File: config.mk
export PLATFORM = asap7
export DESIGN_NAME = seq_divider
export DESIGN_NICKNAME = d
export VERILOG_FILES = /design/src/rtl/seq_divider.sv
export SDC_FILE = /design/constraint.sdc
export NUM_CORES = 1
export LEC_CHECK = 0
export BUFFER_PORTS_ARGS = -buffer_cell BUFx2_ASAP7_75t_R
export CORE_MARGIN = 0.75
export CORE_UTILIZATION = 50
export CORNER = TC
export DETAILED_ROUTE_END_ITERATION = 7
export GPL_TIMING_DRIVEN = 0
export PLACE_DENSITY = 0.67
export RECOVER_POWER = 50
export SLEW_MARGIN = 25
export SYNTH_ARGS = -nofsm -noshare
export SYNTH_HDL_FRONTEND = slang
export SYNTH_SLANG_ARGS = --single-unit
File: constraint.sdc
# times in ps, capacitances in fF
create_clock -name clk -period 572 [get_ports clk]
set_input_delay 0 -clock clk [delete_from_list [all_inputs] [get_ports clk]]
set_output_delay 0 -clock clk [all_outputs]
set_load 0.5 [all_outputs]
File: src/rtl/seq_divider.sv
// seq_divider: multi-cycle signed restoring divider, one quotient bit per enabled clock.
// Truncating (C) semantics: quotient rounds toward zero, remainder takes the dividend's sign.
// Optional macro SEQ_DIVIDER_UNSIGNED_EN adds a sign_mode input (1 = signed, 0 = unsigned).
// Ports:
//   clk          rising-edge clock
//   reset        asynchronous active-low reset
//   enable       1 = FSM/datapath advance, 0 = hold
//   start        request, sampled in IDLE with enable=1
//   a, b         dividend / divisor (WIDTH bits)
//   sign_mode    (macro only) operand signedness, sampled with start
//   busy         high whenever the FSM is not in IDLE
//   done         one-cycle completion pulse
//   q, r         registered quotient / remainder
//   div_by_zero  registered flag, updated with each done
module seq_divider #(
  parameter int unsigned WIDTH = 16
) (
  input  logic             clk,
  input  logic             reset,
  input  logic             enable,
  input  logic             start,
`ifdef SEQ_DIVIDER_UNSIGNED_EN
  input  logic             sign_mode,
`endif
  input  logic [WIDTH-1:0] a,
  input  logic [WIDTH-1:0] b,
  output logic             busy,
  output logic             done,
  output logic [WIDTH-1:0] q,
  output logic [WIDTH-1:0] r,
  output logic             div_by_zero
);

  localparam int unsigned CW = $clog2(WIDTH) + 1;

  typedef enum logic [1:0] {
    IDLE   = 2'd0,
    SETUP  = 2'd1,
    DIVIDE = 2'd2,
    FIXUP  = 2'd3
  } state_t;

  state_t           state;
  state_t           state_next;

  logic [WIDTH-1:0] a_lat;
  logic [WIDTH-1:0] b_lat;
  logic             signed_lat;
  logic [WIDTH-1:0] mag_b;
  logic [WIDTH-1:0] rem;
  logic [WIDTH-1:0] dvd;
  logic [CW-1:0]    count;
  logic             neg_q;
  logic             neg_r;

  logic             busy_next;
  logic             done_next;

  logic             signed_req;
  logic [WIDTH-1:0] mag_a_c;
  logic [WIDTH-1:0] mag_b_c;
  logic [WIDTH:0]   shifted_c;
  logic [WIDTH-1:0] trial_c;
  logic             take_c;

`ifdef SEQ_DIVIDER_UNSIGNED_EN
  assign signed_req = sign_mode;
`else
  assign signed_req = 1'b1;
`endif

  // Operand magnitudes; the most negative value maps onto 2^(W-1), which fits unsigned.
  always_comb begin
    mag_a_c = a_lat;
    mag_b_c = b_lat;
    if (signed_lat && a_lat[WIDTH-1]) mag_a_c = WIDTH'(-a_lat);
    if (signed_lat && b_lat[WIDTH-1]) mag_b_c = WIDTH'(-b_lat);
  end

  // One restoring step. shifted_c needs an extra bit since rem may reach 2^W-2 in unsigned mode;
  // when the subtraction is taken the true difference is below mag_b, so W bits hold it exactly.
  always_comb begin
    shifted_c = {rem, dvd[WIDTH-1]};
    take_c    = (shifted_c >= {1'b0, mag_b});
    trial_c   = shifted_c[WIDTH-1:0] - mag_b;
  end

  // State register.
  always_ff @(posedge clk or negedge reset) begin
    if (!reset) state <= IDLE;
    else        state <= state_next;
  end

  // Next-state logic.
  always_comb begin
    state_next = state;
    if (enable) begin
      case (state)
        IDLE:    if (start) state_next = SETUP;
        SETUP:   state_next = (b_lat == '0) ? FIXUP : DIVIDE;
        DIVIDE:  if (count == CW'(1)) state_next = FIXUP;
        FIXUP:   state_next = IDLE;
        default: state_next = IDLE;
      endcase
    end
  end

  // Output decode, registered below so busy/done come straight from flops.
  always_comb begin
    busy_next = (state_next != IDLE);
    done_next = enable && (state == FIXUP);
  end

  always_ff @(posedge clk or negedge reset) begin
    if (!reset) begin
      busy <= 1'b0;
      done <= 1'b0;
    end else begin
      busy <= busy_next;
      done <= done_next;
    end
  end

  // Datapath: operand capture, iteration and sign fixup.
  always_ff @(posedge clk or negedge reset) begin
    if (!reset) begin
      a_lat       <= '0;
      b_lat       <= '0;
      signed_lat  <= 1'b0;
      mag_b       <= '0;
      rem         <= '0;
      dvd         <= '0;
      count       <= '0;
      neg_q       <= 1'b0;
      neg_r       <= 1'b0;
      q           <= '0;
      r           <= '0;
      div_by_zero <= 1'b0;
    end else if (enable) begin
      case (state)
        IDLE: begin
          if (start) begin
            a_lat      <= a;
            b_lat      <= b;
            signed_lat <= signed_req;
          end
        end
        SETUP: begin
          mag_b <= mag_b_c;
          dvd   <= mag_a_c;
          rem   <= '0;
          count <= CW'(WIDTH);
          neg_q <= signed_lat && (a_lat[WIDTH-1] ^ b_lat[WIDTH-1]);
          neg_r <= signed_lat && a_lat[WIDTH-1];
        end
        DIVIDE: begin
          rem   <= take_c ? trial_c : shifted_c[WIDTH-1:0];
          dvd   <= {dvd[WIDTH-2:0], take_c};
          count <= count - CW'(1);
        end
        FIXUP: begin
          if (b_lat == '0) begin
            q           <= '1;
            r           <= a_lat;
            div_by_zero <= 1'b1;
          end else begin
            q           <= neg_q ? WIDTH'(-dvd) : dvd;
            r           <= neg_r ? WIDTH'(-rem) : rem;
            div_by_zero <= 1'b0;
          end
        end
        default: ;
      endcase
    end
  end

endmodule

# ---- After elaboration in Yosys (flattened, before gate mapping)
# Index checks and enable logic that the tools add are counted.
# W data, S select, Z words.
dict set report word_totals {
  out_inout_bits 35
  latch_bits 0
  wordCells 55
  ff_bits 125
  ram_bits 0
  n_memories 0
  mem_bits_ro 0
}
dict set report op_classes {
  n_mul 0
  add_sub_neg 6
  n_div 0
  n_shift 0
  eq_ne 4
  n_bitwise 1
  magnitude_cmp 1
  mux 16
  reduce_logical 12
}
# op n
set op_table {}
lappend op_table {{$mux W16} 7}
lappend op_table {{$neg A16 Y16} 4}
lappend op_table {{$pmux W16 S2} 2}
lappend op_table {{$ge A17 B16 Y1} 1}
lappend op_table {{$logic_not A16 Y1} 1}
lappend op_table {{$sub A16 B16 Y16} 1}
lappend op_table {{$pmux W5 S2} 1}
lappend op_table {{$pmux W2 S4} 1}
lappend op_table {{$mux W2} 3}
lappend op_table {{$reduce_and A2 Y1} 3}
lappend op_table {{$eq A5 B1 Y1 const B} 1}
lappend op_table {{$sub A5 B1 Y5 const B} 1}
lappend op_table {{$eq A2 B2 Y1 const B} 2}
lappend op_table {{$logic_and A1 B1 Y1} 4}
lappend op_table {{$reduce_bool A2 Y1} 2}
lappend op_table {{$reduce_and A3 Y1} 1}
lappend op_table {{$eq A2 B1 Y1 const B} 1}
lappend op_table {{$logic_not A2 Y1} 1}
lappend op_table {{$mux W1} 2}
lappend op_table {{$xor A1 B1 Y1} 1}

# ---- Depth between registers and ports, before layout
# Gate-level depths: netlist (run 1).
dict set report logic_depth {
  depth_word 5
  mapped_depth 11
}

# ---- Worst setup path after synthesis (run 1)
# Ideal clock, no wire load.
dict set report synth_timing {
  path_kind {register -> register}
  start {register rem[7]}
  end {register rem[11]}
  n_path_buf 2
  arrival_ps 356.0
  required_time_ps 553.0
  synth_period_minus_slack_ps 375.0
  setup_ps 19.0
  path_slack_ps 197.0
  path_stages_with_launch 11
  cell_sequence {DFFASRHQNx1 XNOR2x1 OA211x2 AO221x1 AO221x1 OA21x2 BUFx6f NOR2x2 BUFx6f AO32x1 AO21x1}
}
dict set report synth_via {
  elab_chain_cells 3
  elab_cells_between_ends 4
  classes_between {add/sub: 1; order compare: 1; mux: 2}
}
# item line
set synth_rtl {}
lappend synth_rtl {{from (decl)} 50} ;# logic [WIDTH-1:0] rem;
lappend synth_rtl {{from (signal assigned)} 157} ;# rem <= take_c ? trial_c : shifted_c[WIDTH-1:0];
lappend synth_rtl {{$sub A16 B16 Y16 / $ge A17 B16 Y1 (equally long branches)} {85, 84}}
lappend synth_rtl {{$mux W16 *} 157}
lappend synth_rtl {{$pmux W16 S2 *} 140} ;# case (state)
# Mark *: on every way between the ends. The rest lies on a longest branch, timed or not.
# A chain may end at the register's enable or synchronous reset.

# ---- Worst setup path after layout (run 1)
dict set report layout_timing {
  start {register mag_b[8]}
  end {register rem[11]}
}
dict set report layout_via {
  elab_chain_cells 3
  elab_cells_between_ends 4
  classes_between {add/sub: 1; order compare: 1; mux: 2}
}
# item line
set layout_rtl {}
lappend layout_rtl {{from (decl)} 49} ;# logic [WIDTH-1:0] mag_b;
lappend layout_rtl {{from (signal assigned)} 149} ;# mag_b <= mag_b_c;
lappend layout_rtl {{$sub A16 B16 Y16 / $ge A17 B16 Y1 (equally long branches)} {85, 84}}
lappend layout_rtl {{$mux W16 *} 157}
lappend layout_rtl {{$pmux W16 S2 *} 140}
# Marked as above.

==> impl_metrics.json, run 1 <==
{
  "setup_viol": 0,
  "ant_nets": 0,
  "netlist_instances": 797,
  "seq_power_share": 0.291,
  "synth_area_leaders": "DFFASRHQNx1, AO21x1, XNOR2x2",
  "drtIter0Drc": 215,
  "fin_skew_ps": 5.82,
  "area_delta_synth_final_pct": 25.4,
  "yosys_most_used_dff": "DFFASRHQNx1",
  "max-slew-margin-rel": 0.435,
  "critPathKind": "flop to flop",
  "drive_above_1_share": 0.428,
  "cp.arrival_ps": 480,
  "cts_tree": "done",
  "nets": 1186,
  "vias_per_cell": 6.96,
  "die_height_um": 16.7,
  "boundaryPins": 71,
  "clkSlewWorstSetupHoldPaths_ps": 16,
  "outcome": "complete, no violations",
  "p_sw_frac": 0.376,
  "startpoint_type": "flop",
  "clockRootBuffer": "BUFx4",
  "detailed_place_hpwl_um": 1900,
  "routed-via-count": 8851,
  "post_cts_resized": 0,
  "gp_congestion": 0.570,
  "dieWidth_um": 16.7,
  "rsz0062_at_grt": "false",
  "synth_top_area_frac": 0.411,
  "first_global_vias": 7964,
  "clkPwrFrac": 0.133,
  "portBuffers": 70,
  "rows": 55,
  "grt_pass1_wl_um": 4080,
  "fin_crit_sh": 0.727,
  "synth_common_cells": "DFFASRHQNx1, AO21x1, INVx1, XNOR2x2, NOR2x1",
  "initial_core_util": 0.513,
  "avgSynthCellArea_sq_um": 0.145,
  "p_int_mw": 1.30,
  "max_freq_mhz": 2410,
  "gr-total-overflow": 0,
  "dieArea_sq_um": 278,
  "dp_cells": 1104,
  "cp_max_fo": 10,
  "hold_path.class": "input pin to flop",
  "fin_cells": 1272,
  "setup_tns_ps": 0,
  "layout_min_cycle_time_ps": 416,
  "numCtsBuffers": 17,
  "cts.path.max_buffers": 2,
  "maxSlewViolCount": 0,
  "power.net_switching_mw": 0.779,
  "yosys_warnings": 1,
  "ys_types": 38,
  "wl_um": 2580,
  "grt_max_degree": 37,
  "pwr_density_cell_nw_per_um2": 14400,
  "hold_path_depth": 6,
  "worst_pin_slew_ps": 181,
  "cap_violations": 0,
  "htree_levels": 4,
  "r2r_cells": 10,
  "yosysMostFrequentCell": "DFFASRHQNx1",
  "hold_viol": 0,
  "leakagePower_nw": 100,
  "async_reset_ff_frac": 1.00,
  "num_antenna_cells": 0,
  "ys_ff_latch": 125,
  "clkLatencyLatePin_ps": 84,
  "drc_errors": 0,
  "cts_sinks": 125,
  "yosys.area.top_type": "DFFASRHQNx1",
  "yosysSeqAreaShare": 0.411,
  "grtUsageTotal": 0.114,
  "worst_ir_drop_vdd_mv": 4.42,
  "crit_path_end_kind": "flop",
  "combPwrFrac": 0.576,
  "core_region_area_sq_um": 225,
  "wl_per_cell_um": 2.03,
  "synth_area_sq_um": 115,
  "cp.required_ps": 636,
  "drtPass1Iterations": 3
}
-- final timing paths --
path                           from         to  slack [ps]
max                        mag_b[8]    rem[11]         156
min                           a[13]  a_lat[13]           3
max reg2reg                mag_b[8]    rem[11]         156
min in group asynchronous     reset  a_lat[12]          12
max in group asynchronous     reset    rem[14]         324
min reg2reg                    q[7]       q[7]          57
-- per-stage QoR --
step | cell area, sq um | worst slack, ps | hold slack [ps] | utilization | total power, mW
floorplan | 121 | 197 | -21.2 | - | 1.58
global placement | 129 | 164 | 24.5 | 0.574 | 1.74
detailed placement | 130 | 164 | 7.36 | 0.579 | 1.75
CTS | 145 | 159 | 0.193 | 0.647 | 2.07
global route | 144 | 144 | 0.417 | 0.643 | 2.15
finish | 144 | 156 | 3.41 | 0.643 | 2.08
-- critical path, cell delays in order (launching register included) --
cell and delay, ps:
DFFASRHQNx1 87, XNOR2x1 39, OA211x2 43, AO221x1 34
AO221x1 39, OA21x2 29, BUFx6f 22, NOR2x2 23
BUFx6f 30, AO32x1 27, AO21x1 17
-- power groups by stage --
stage | clock (mW) | sequential (mW) | combinational [mW]
6_report | 0.275 | 0.605 | 1.20
5_1_grt | 0.285 | 0.616 | 1.25
4_1_cts | 0.278 | 0.603 | 1.19
3_5_place_dp | 0 | 0.609 | 1.14
3_3_place_gp | 0 | 0.609 | 1.13
2_1_floorplan | 0 | 0.577 | 1.01
-- what timing repair did --
action	CTS	global route
setup buffers	0	0
hold endpoints to repair	169	0
hold buffers	136	0
-- state kept, by name, indices dropped and copies added (netlist names), 2 cells and up --
register,count
a_lat,16
b_lat,16
dvd,16
mag_b,16
q,16
r,16
rem,16
count,5
state,2
-- routing by layer --
metal | vias up | track usage | routed length, um
M1 | 3322 | - | -
M2 | 4938 | 0.294 | 1070
M3 | 552 | 0.224 | 1240
M4 | 39 | 0.0201 | 240
M5 | 0 | 0.0209 | 33
M6 | 0 | 0 | 0
M7 | - | 0 | 0
-- layout by cell type, fill, tap and decap left out, types with 2 or more instances in the layout --
master,n
XNOR2x2,58
AO32x1,16
AOI21x1,21
AND5x1,5
AND4x1,9
AND2x2,28
BUFx2,253
AOI22x1,14
AO221x1,6
OA21x2,29
NOR2x1,50
INVx6,3
BUFx8,3
INVx1,72
OR2x2,19
OAI21x1,17
XNOR2x1,8
DFFASRHQNx1,125
AO21x1,117
BUFx10,17
MAJx2,8
OR3x1,33
INVx3,2
BUFx6f,4
AND5x2,2
BUFx4,2
NOR2x2,2
INVx4,4
XOR2x2,18
TIEHIx1,125
AO22x1,5
AND3x1,22
OA211x2,36
NAND2x1,18
-- cell type report --
type                    instances  area [sq um]
fillers                      1198          80.1
multi-input cells             550          60.8
flip-flops and latches        125          47.4
repair buffers                209          15.3
tie cells                     125          5.47
clock buffers                  22          4.17
plain buffers                  49          3.88
well taps                     110          3.21
inverters                      72          3.15
clock inverters                10          1.17
-- cells by family (layout without fill, tap and decap cells) --
family / count (synthesis) / count (layout) / synth area share
flip-flops: 125 / 125 / 0.411
buffers and inverters: 121 / 362 / 0.0610
AO/OA/AOI/OAI: 266 / 266 / 0.245
XOR/XNOR: 84 / 84 / 0.118
other: 1 / 125 / 0.000380
AND/OR/NAND/NOR: 191 / 191 / 0.154
adder cells (fa/ha/maj): 9 / 9 / 0.0109
No activity file was read; power rests on OpenSTA's default activity.
==> inputs of run 2 (changes only) <==
==> constraint.sdc (replaced) <==
# times in ps, capacitances in fF
create_clock -name clk -period 400 [get_ports clk]
set_input_delay 0 -clock clk [delete_from_list [all_inputs] [get_ports clk]]
set_output_delay 0 -clock clk [all_outputs]
set_load 0.5 [all_outputs]
==> run 2 against run 1 <==
Wire length rose by 1.4%. Fmax rose by 6.1%. Critical path depth did not move. Clock skew rose by 0.075 ps. Power rose by 45%. Largest power group unchanged.
==> impl_metrics.json, run 2 (same netlist as run 1, synthesis figures left out) <==
{
  "outcome": "complete, no violations",
  "leakagePower_nw": 103,
  "rows": 55,
  "cp.arrival_ps": 456,
  "num_antenna_cells": 0,
  "grt_max_degree": 37,
  "nets": 1206,
  "core_region_area_sq_um": 225,
  "htree_levels": 4,
  "pwr_density_cell_nw_per_um2": 20600,
  "setup_viol": 0,
  "dr_wl_m3_um": 1260,
  "cp.required_ps": 464,
  "layout_commonest_cell": "BUFx2",
  "clockRootBuffer": "BUFx4",
  "numCtsBuffers": 17,
  "first_global_vias": 8022,
  "crit_path_end_kind": "flop",
  "boundaryPins": 71,
  "detailed_place_hpwl_um": 1900,
  "worst_pin_slew_ps": 188,
  "critPathMaxStageDelay_ps": 79,
  "p_total_mw": 3.02,
  "clkLatencyLatePin_ps": 84,
  "fin_skew_ps": 5.89,
  "hold_viol": 0,
  "die_height_um": 16.7,
  "r2r_slack_ps": 8,
  "gr-total-overflow": 0,
  "path_delay_family": "compound AO/OA/AOI/OAI gates",
  "drive_above_1_share": 0.437,
  "max-slew-margin-rel": 0.413,
  "grt_pass1_wl_um": 4110,
  "gp_congestion": 0.570,
  "initial_core_util": 0.513,
  "path_buf_inv": 2,
  "dieWidth_um": 16.7,
  "clkSlewWorstSetupHoldPaths_ps": 16,
  "drtPass1Iterations": 4,
  "cts_tree": "done",
  "max_freq_mhz": 2550,
  "cap_violations": 0,
  "cp_cell_sequence": "XNOR2x1 -> OA211x2 -> AO221x1 -> AO221x1 -> OA21x2 -> BUFx6f -> NOR2x2 -> BUFx6f -> AO32x1 -> AO21x1",
  "grtUsageTotal": 0.115,
  "final_cell_mix": "BUFx2, DFFASRHQNx1, TIEHIx1",
  "vias_per_cell": 6.91,
  "setup_tns_ps": 0,
  "cp_max_fo": 10,
  "finalCoreUtilization": 0.651,
  "area_delta_synth_final_pct": 26.9,
  "routed-via-count": 8934,
  "top_layer_used": "M5",
  "drc_errors": 0,
  "drtIter0Drc": 217,
  "ant_nets": 0,
  "wl_per_cell_um": 2.03,
  "critPathKind": "flop to flop",
  "cpMaxStageDelayCell": "DFFASRHQNx1",
  "portBuffers": 70,
  "cts_sinks": 125,
  "hold_path.class": "input pin to flop",
  "dieArea_sq_um": 278,
  "maxSlewViolCount": 0,
  "cts.path.max_buffers": 2,
  "wl_m2_um": 1070,
  "fin_crit_sh": 0.979,
  "startpoint_type": "flop",
  "worst_ir_drop_vdd_mv": 6.60,
  "layout_min_cycle_time_ps": 392,
  "routed-wl-m4_um": 254,
  "wl_um": 2620
}
## run 2: changes by cell type in the layout (fill, tap and decap cells not counted), sizes merged
cell,previous run,this run
BUF,280,300
## run 2: routing by layer
metal	vias to the layer above	global-route usage
M1	3362	-
M6	0	0
M2	5002	0.298
M4	32	0.0200
M3	538	0.226
M7	-	0
M5	0	0.0209
## run 2: final cells by class
| cell class | count | area [sq um] |
|---|---|---|
| buffer | 49 | 3.88 |
| clock inverter | 10 | 1.17 |
| multi-input combinational | 550 | 60.8 |
| tap | 110 | 3.21 |
| timing repair buffer | 229 | 17.1 |
| tie | 125 | 5.47 |
| fill | 1195 | 78.3 |
| inverter | 72 | 3.15 |
| clock buffer | 22 | 4.17 |
| sequential | 125 | 47.4 |
## run 2: power by group
part           switching (mW)  internal, mW  total, mW  leakage, nW
clock network           0.168         0.226      0.393         7.29
registers               0.219         0.629      0.848         22.0
logic                   0.741          1.04       1.78         73.6
## run 2: timing repair
action / 4_1_cts / 5_1_grt
hold buffers: 136 / 0
hold endpoints to repair: 169 / 0
gates resized for setup: 0 / 1
pin swaps: 0 / 1
setup endpoints to repair: 9 / 10
cloned: 0 / 1
setup buffers: 8 / 11
## run 2: stage by stage
stage	cell area (sq um)	hold WS [ps]	worst slack (ps)	std cells
floorplan	121	-21.2	25.0	921
global placement	129	24.5	-8.38	1101
detailed placement	130	7.36	-8.49	1104
CTS	146	0.193	-0.850	1280
global route	146	0.417	-1.36	1292
finish	146	3.23	8.37	1292
## run 2: final timing paths
path                              from   endpoint  depth (start not counted)
worst max-delay path            rem[6]    rem[11]                         10
worst max register to register  rem[6]    rem[11]                         10
worst min-delay path             a[13]  a_lat[13]                          6
max in group asynchronous        reset    rem[14]                          8
min in group asynchronous        reset  a_lat[12]                          6
worst min register to register    q[7]       q[7]                          1
## run 2: worst reg2reg max path, stage delays in order, from the launching register on
cell	delay [ps]
DFFASRHQNx1	79
XNOR2x1	36
OA211x2	43
AO221x1	34
AO221x1	39
OA21x2	29
BUFx6f	21
NOR2x2	21
BUFx6f	26
AO32x1	27
AO21x1	17
==> inputs of run 3 (changes only) <==
--- a/config.mk
+++ b/config.mk
@@ -12,7 +12,6 @@
 export DETAILED_ROUTE_END_ITERATION = 7
 export GPL_TIMING_DRIVEN = 0
 export PLACE_DENSITY = 0.67
-export RECOVER_POWER = 50
 export SLEW_MARGIN = 25
 export SYNTH_ARGS = -nofsm -noshare
 export SYNTH_HDL_FRONTEND = slang
==> run 3 against run 2 <==
Clock skew rose by 0.066 ps. Flip-flop and latch count unchanged. Power barely moved. Die area unchanged. Critical path depth did not move. Wire length hardly changed. Non-clock buffer count did not move. Worst setup slack better by 0.41 ps. Utilization is 0.34 points higher. Worst hold slack about the same. Critical endpoint unchanged.
==> impl_metrics.json, run 3 (same netlist as run 1, synthesis figures left out) <==
{
  "outcome": "complete, no violations",
  "htree_levels": 4,
  "wl_per_cell_um": 2.03,
  "hold_path_depth": 6,
  "layout_setup_ws_ps": 8.79,
  "area_delta_synth_final_pct": 27.6,
  "r2r_cells": 10,
  "pwr_density_cell_nw_per_um2": 20600,
  "path_buf_inv": 2,
  "vias_per_cell": 6.94,
  "nets": 1206,
  "drtIter0Drc": 256,
  "critPathMaxStageDelay_ps": 80,
  "max-slew-margin-rel": 0.575,
  "first_global_vias": 8022,
  "detailed_place_hpwl_um": 1900,
  "cts.path.max_buffers": 2,
  "p_total_mw": 3.02,
  "wl_um": 2620,
  "fin_skew_ps": 5.96,
  "routed-via-count": 8970,
  "gr-total-overflow": 0,
  "rows": 55,
  "worst_ir_drop_vdd_mv": 6.59,
  "max_freq_mhz": 2560,
  "clkSlewWorstSetupHoldPaths_ps": 16,
  "num_antenna_cells": 0,
  "final_cell_mix": "BUFx2, DFFASRHQNx1, TIEHIx1",
  "path_delay_family": "compound AO/OA/AOI/OAI gates",
  "dieWidth_um": 16.7,
  "hold_path.class": "input pin to flop",
  "hold_viol": 0,
  "numCtsBuffers": 17,
  "drtPass1Iterations": 3,
  "initial_core_util": 0.513,
  "cap_violations": 0,
  "clockRootBuffer": "BUFx4",
  "dieArea_sq_um": 278,
  "clkLatencyLatePin_ps": 84,
  "worst_pin_slew_ps": 136,
  "finalCoreUtilization": 0.655,
  "cpMaxStageDelayCell": "DFFASRHQNx1",
  "cp_cell_sequence": "XNOR2x1 -> OA211x2 -> AO221x1 -> AO221x1 -> OA21x2 -> BUFx6f -> NOR2x2 -> BUFx6f -> AO32x1 -> AO21x1",
  "ant_nets": 0,
  "maxSlewViolCount": 0,
  "fin_crit_sh": 0.978,
  "drc_errors": 0,
  "holdWs_ps": 3.27,
  "cp.depth": 10,
  "cp_max_fo": 10,
  "setup_viol": 0,
  "boundaryPins": 71,
  "grtUsageTotal": 0.115,
  "dp_cells": 1104,
  "layout_min_cycle_time_ps": 391,
  "layout_commonest_cell": "BUFx2",
  "leakagePower_nw": 104,
  "pre_cts_ws_ps": -8.49,
  "grt_pass1_wl_um": 4110,
  "critPathKind": "flop to flop",
  "cts_tree": "done",
  "core_region_area_sq_um": 225,
  "drive_above_1_share": 0.437,
  "portBuffers": 70,
  "die_height_um": 16.7,
  "cp.arrival_ps": 455,
  "startpoint_type": "flop",
  "gp_congestion": 0.570,
  "grt_max_degree": 37,
  "cp.required_ps": 464,
  "fin_cells": 1292,
  "crit_path_end_kind": "flop",
  "cts_sinks": 125
}
==> run 3: layout make-up <==
| cell class | count | area (sq um) |
|---|---|---|
| inverters | 72 | 3.15 |
| clock inverters | 10 | 1.17 |
| clock buffers | 22 | 4.17 |
| flip-flops and latches | 125 | 47.4 |
| plain buffers | 49 | 3.88 |
| repair buffers | 229 | 17.8 |
| tie cells | 125 | 5.47 |
| multi-input cells | 550 | 60.8 |
| fillers | 1190 | 77.5 |
| well taps | 110 | 3.21 |
==> run 3: worst paths after layout <==
path,startpoint,to,slack [ps]
hold reg to reg,q[7],q[7],57
hold / removal,a[13],a_lat[13],3
setup reg to reg,rem[6],rem[11],9
max in group asynchronous,reset,rem[14],253
setup / recovery,rem[6],rem[11],9
min in group asynchronous,reset,a_lat[12],11
==> run 3: what timing repair did <==
action / 4_1_cts / 5_1_grt
endpoints found under the hold margin: 169 / 0
hold buffers: 136 / 0
setup endpoints to repair: 9 / 10
cloned: 0 / 1
setup buffers: 8 / 11
gates resized for setup: 0 / 1
pin swaps: 0 / 1
==> run 3: power by group <==
| part | switching (mW) | internal (mW) | leakage (nW) |
|---|---|---|---|
| combinational | 0.741 | 1.04 | 75.0 |
| clock | 0.168 | 0.226 | 7.29 |
| sequential | 0.219 | 0.629 | 22.0 |
| total | 1.13 | 1.89 | 104 |
==> run 3: per-stage QoR <==
| stage | cell area (sq um) | TNS [ps] |
|---|---|---|
| finish | 147 | 0 |
| global route | 147 | -1.36 |
| CTS | 146 | -0.850 |
| detailed placement | 130 | -30.7 |
| global placement | 129 | -27.1 |
| floorplan | 121 | 0 |
==> run 3: per-layer routing <==
layer  GRT usage  vias up  wire length (um)
M4        0.0200       36               248
M5        0.0209        0                31
M3         0.226      542              1260
M1             -     3361                 -
M7             0        -                 0
M6             0        0                 0
M2         0.298     5031              1080
==> run 3: worst min-delay path: cells and delay by family <==
| kind | cells | cell delay, ps |
|---|---|---|
| AOI/OAI and AO/OA | 1 | 19 |
| buffers and inverters | 5 | 83 |
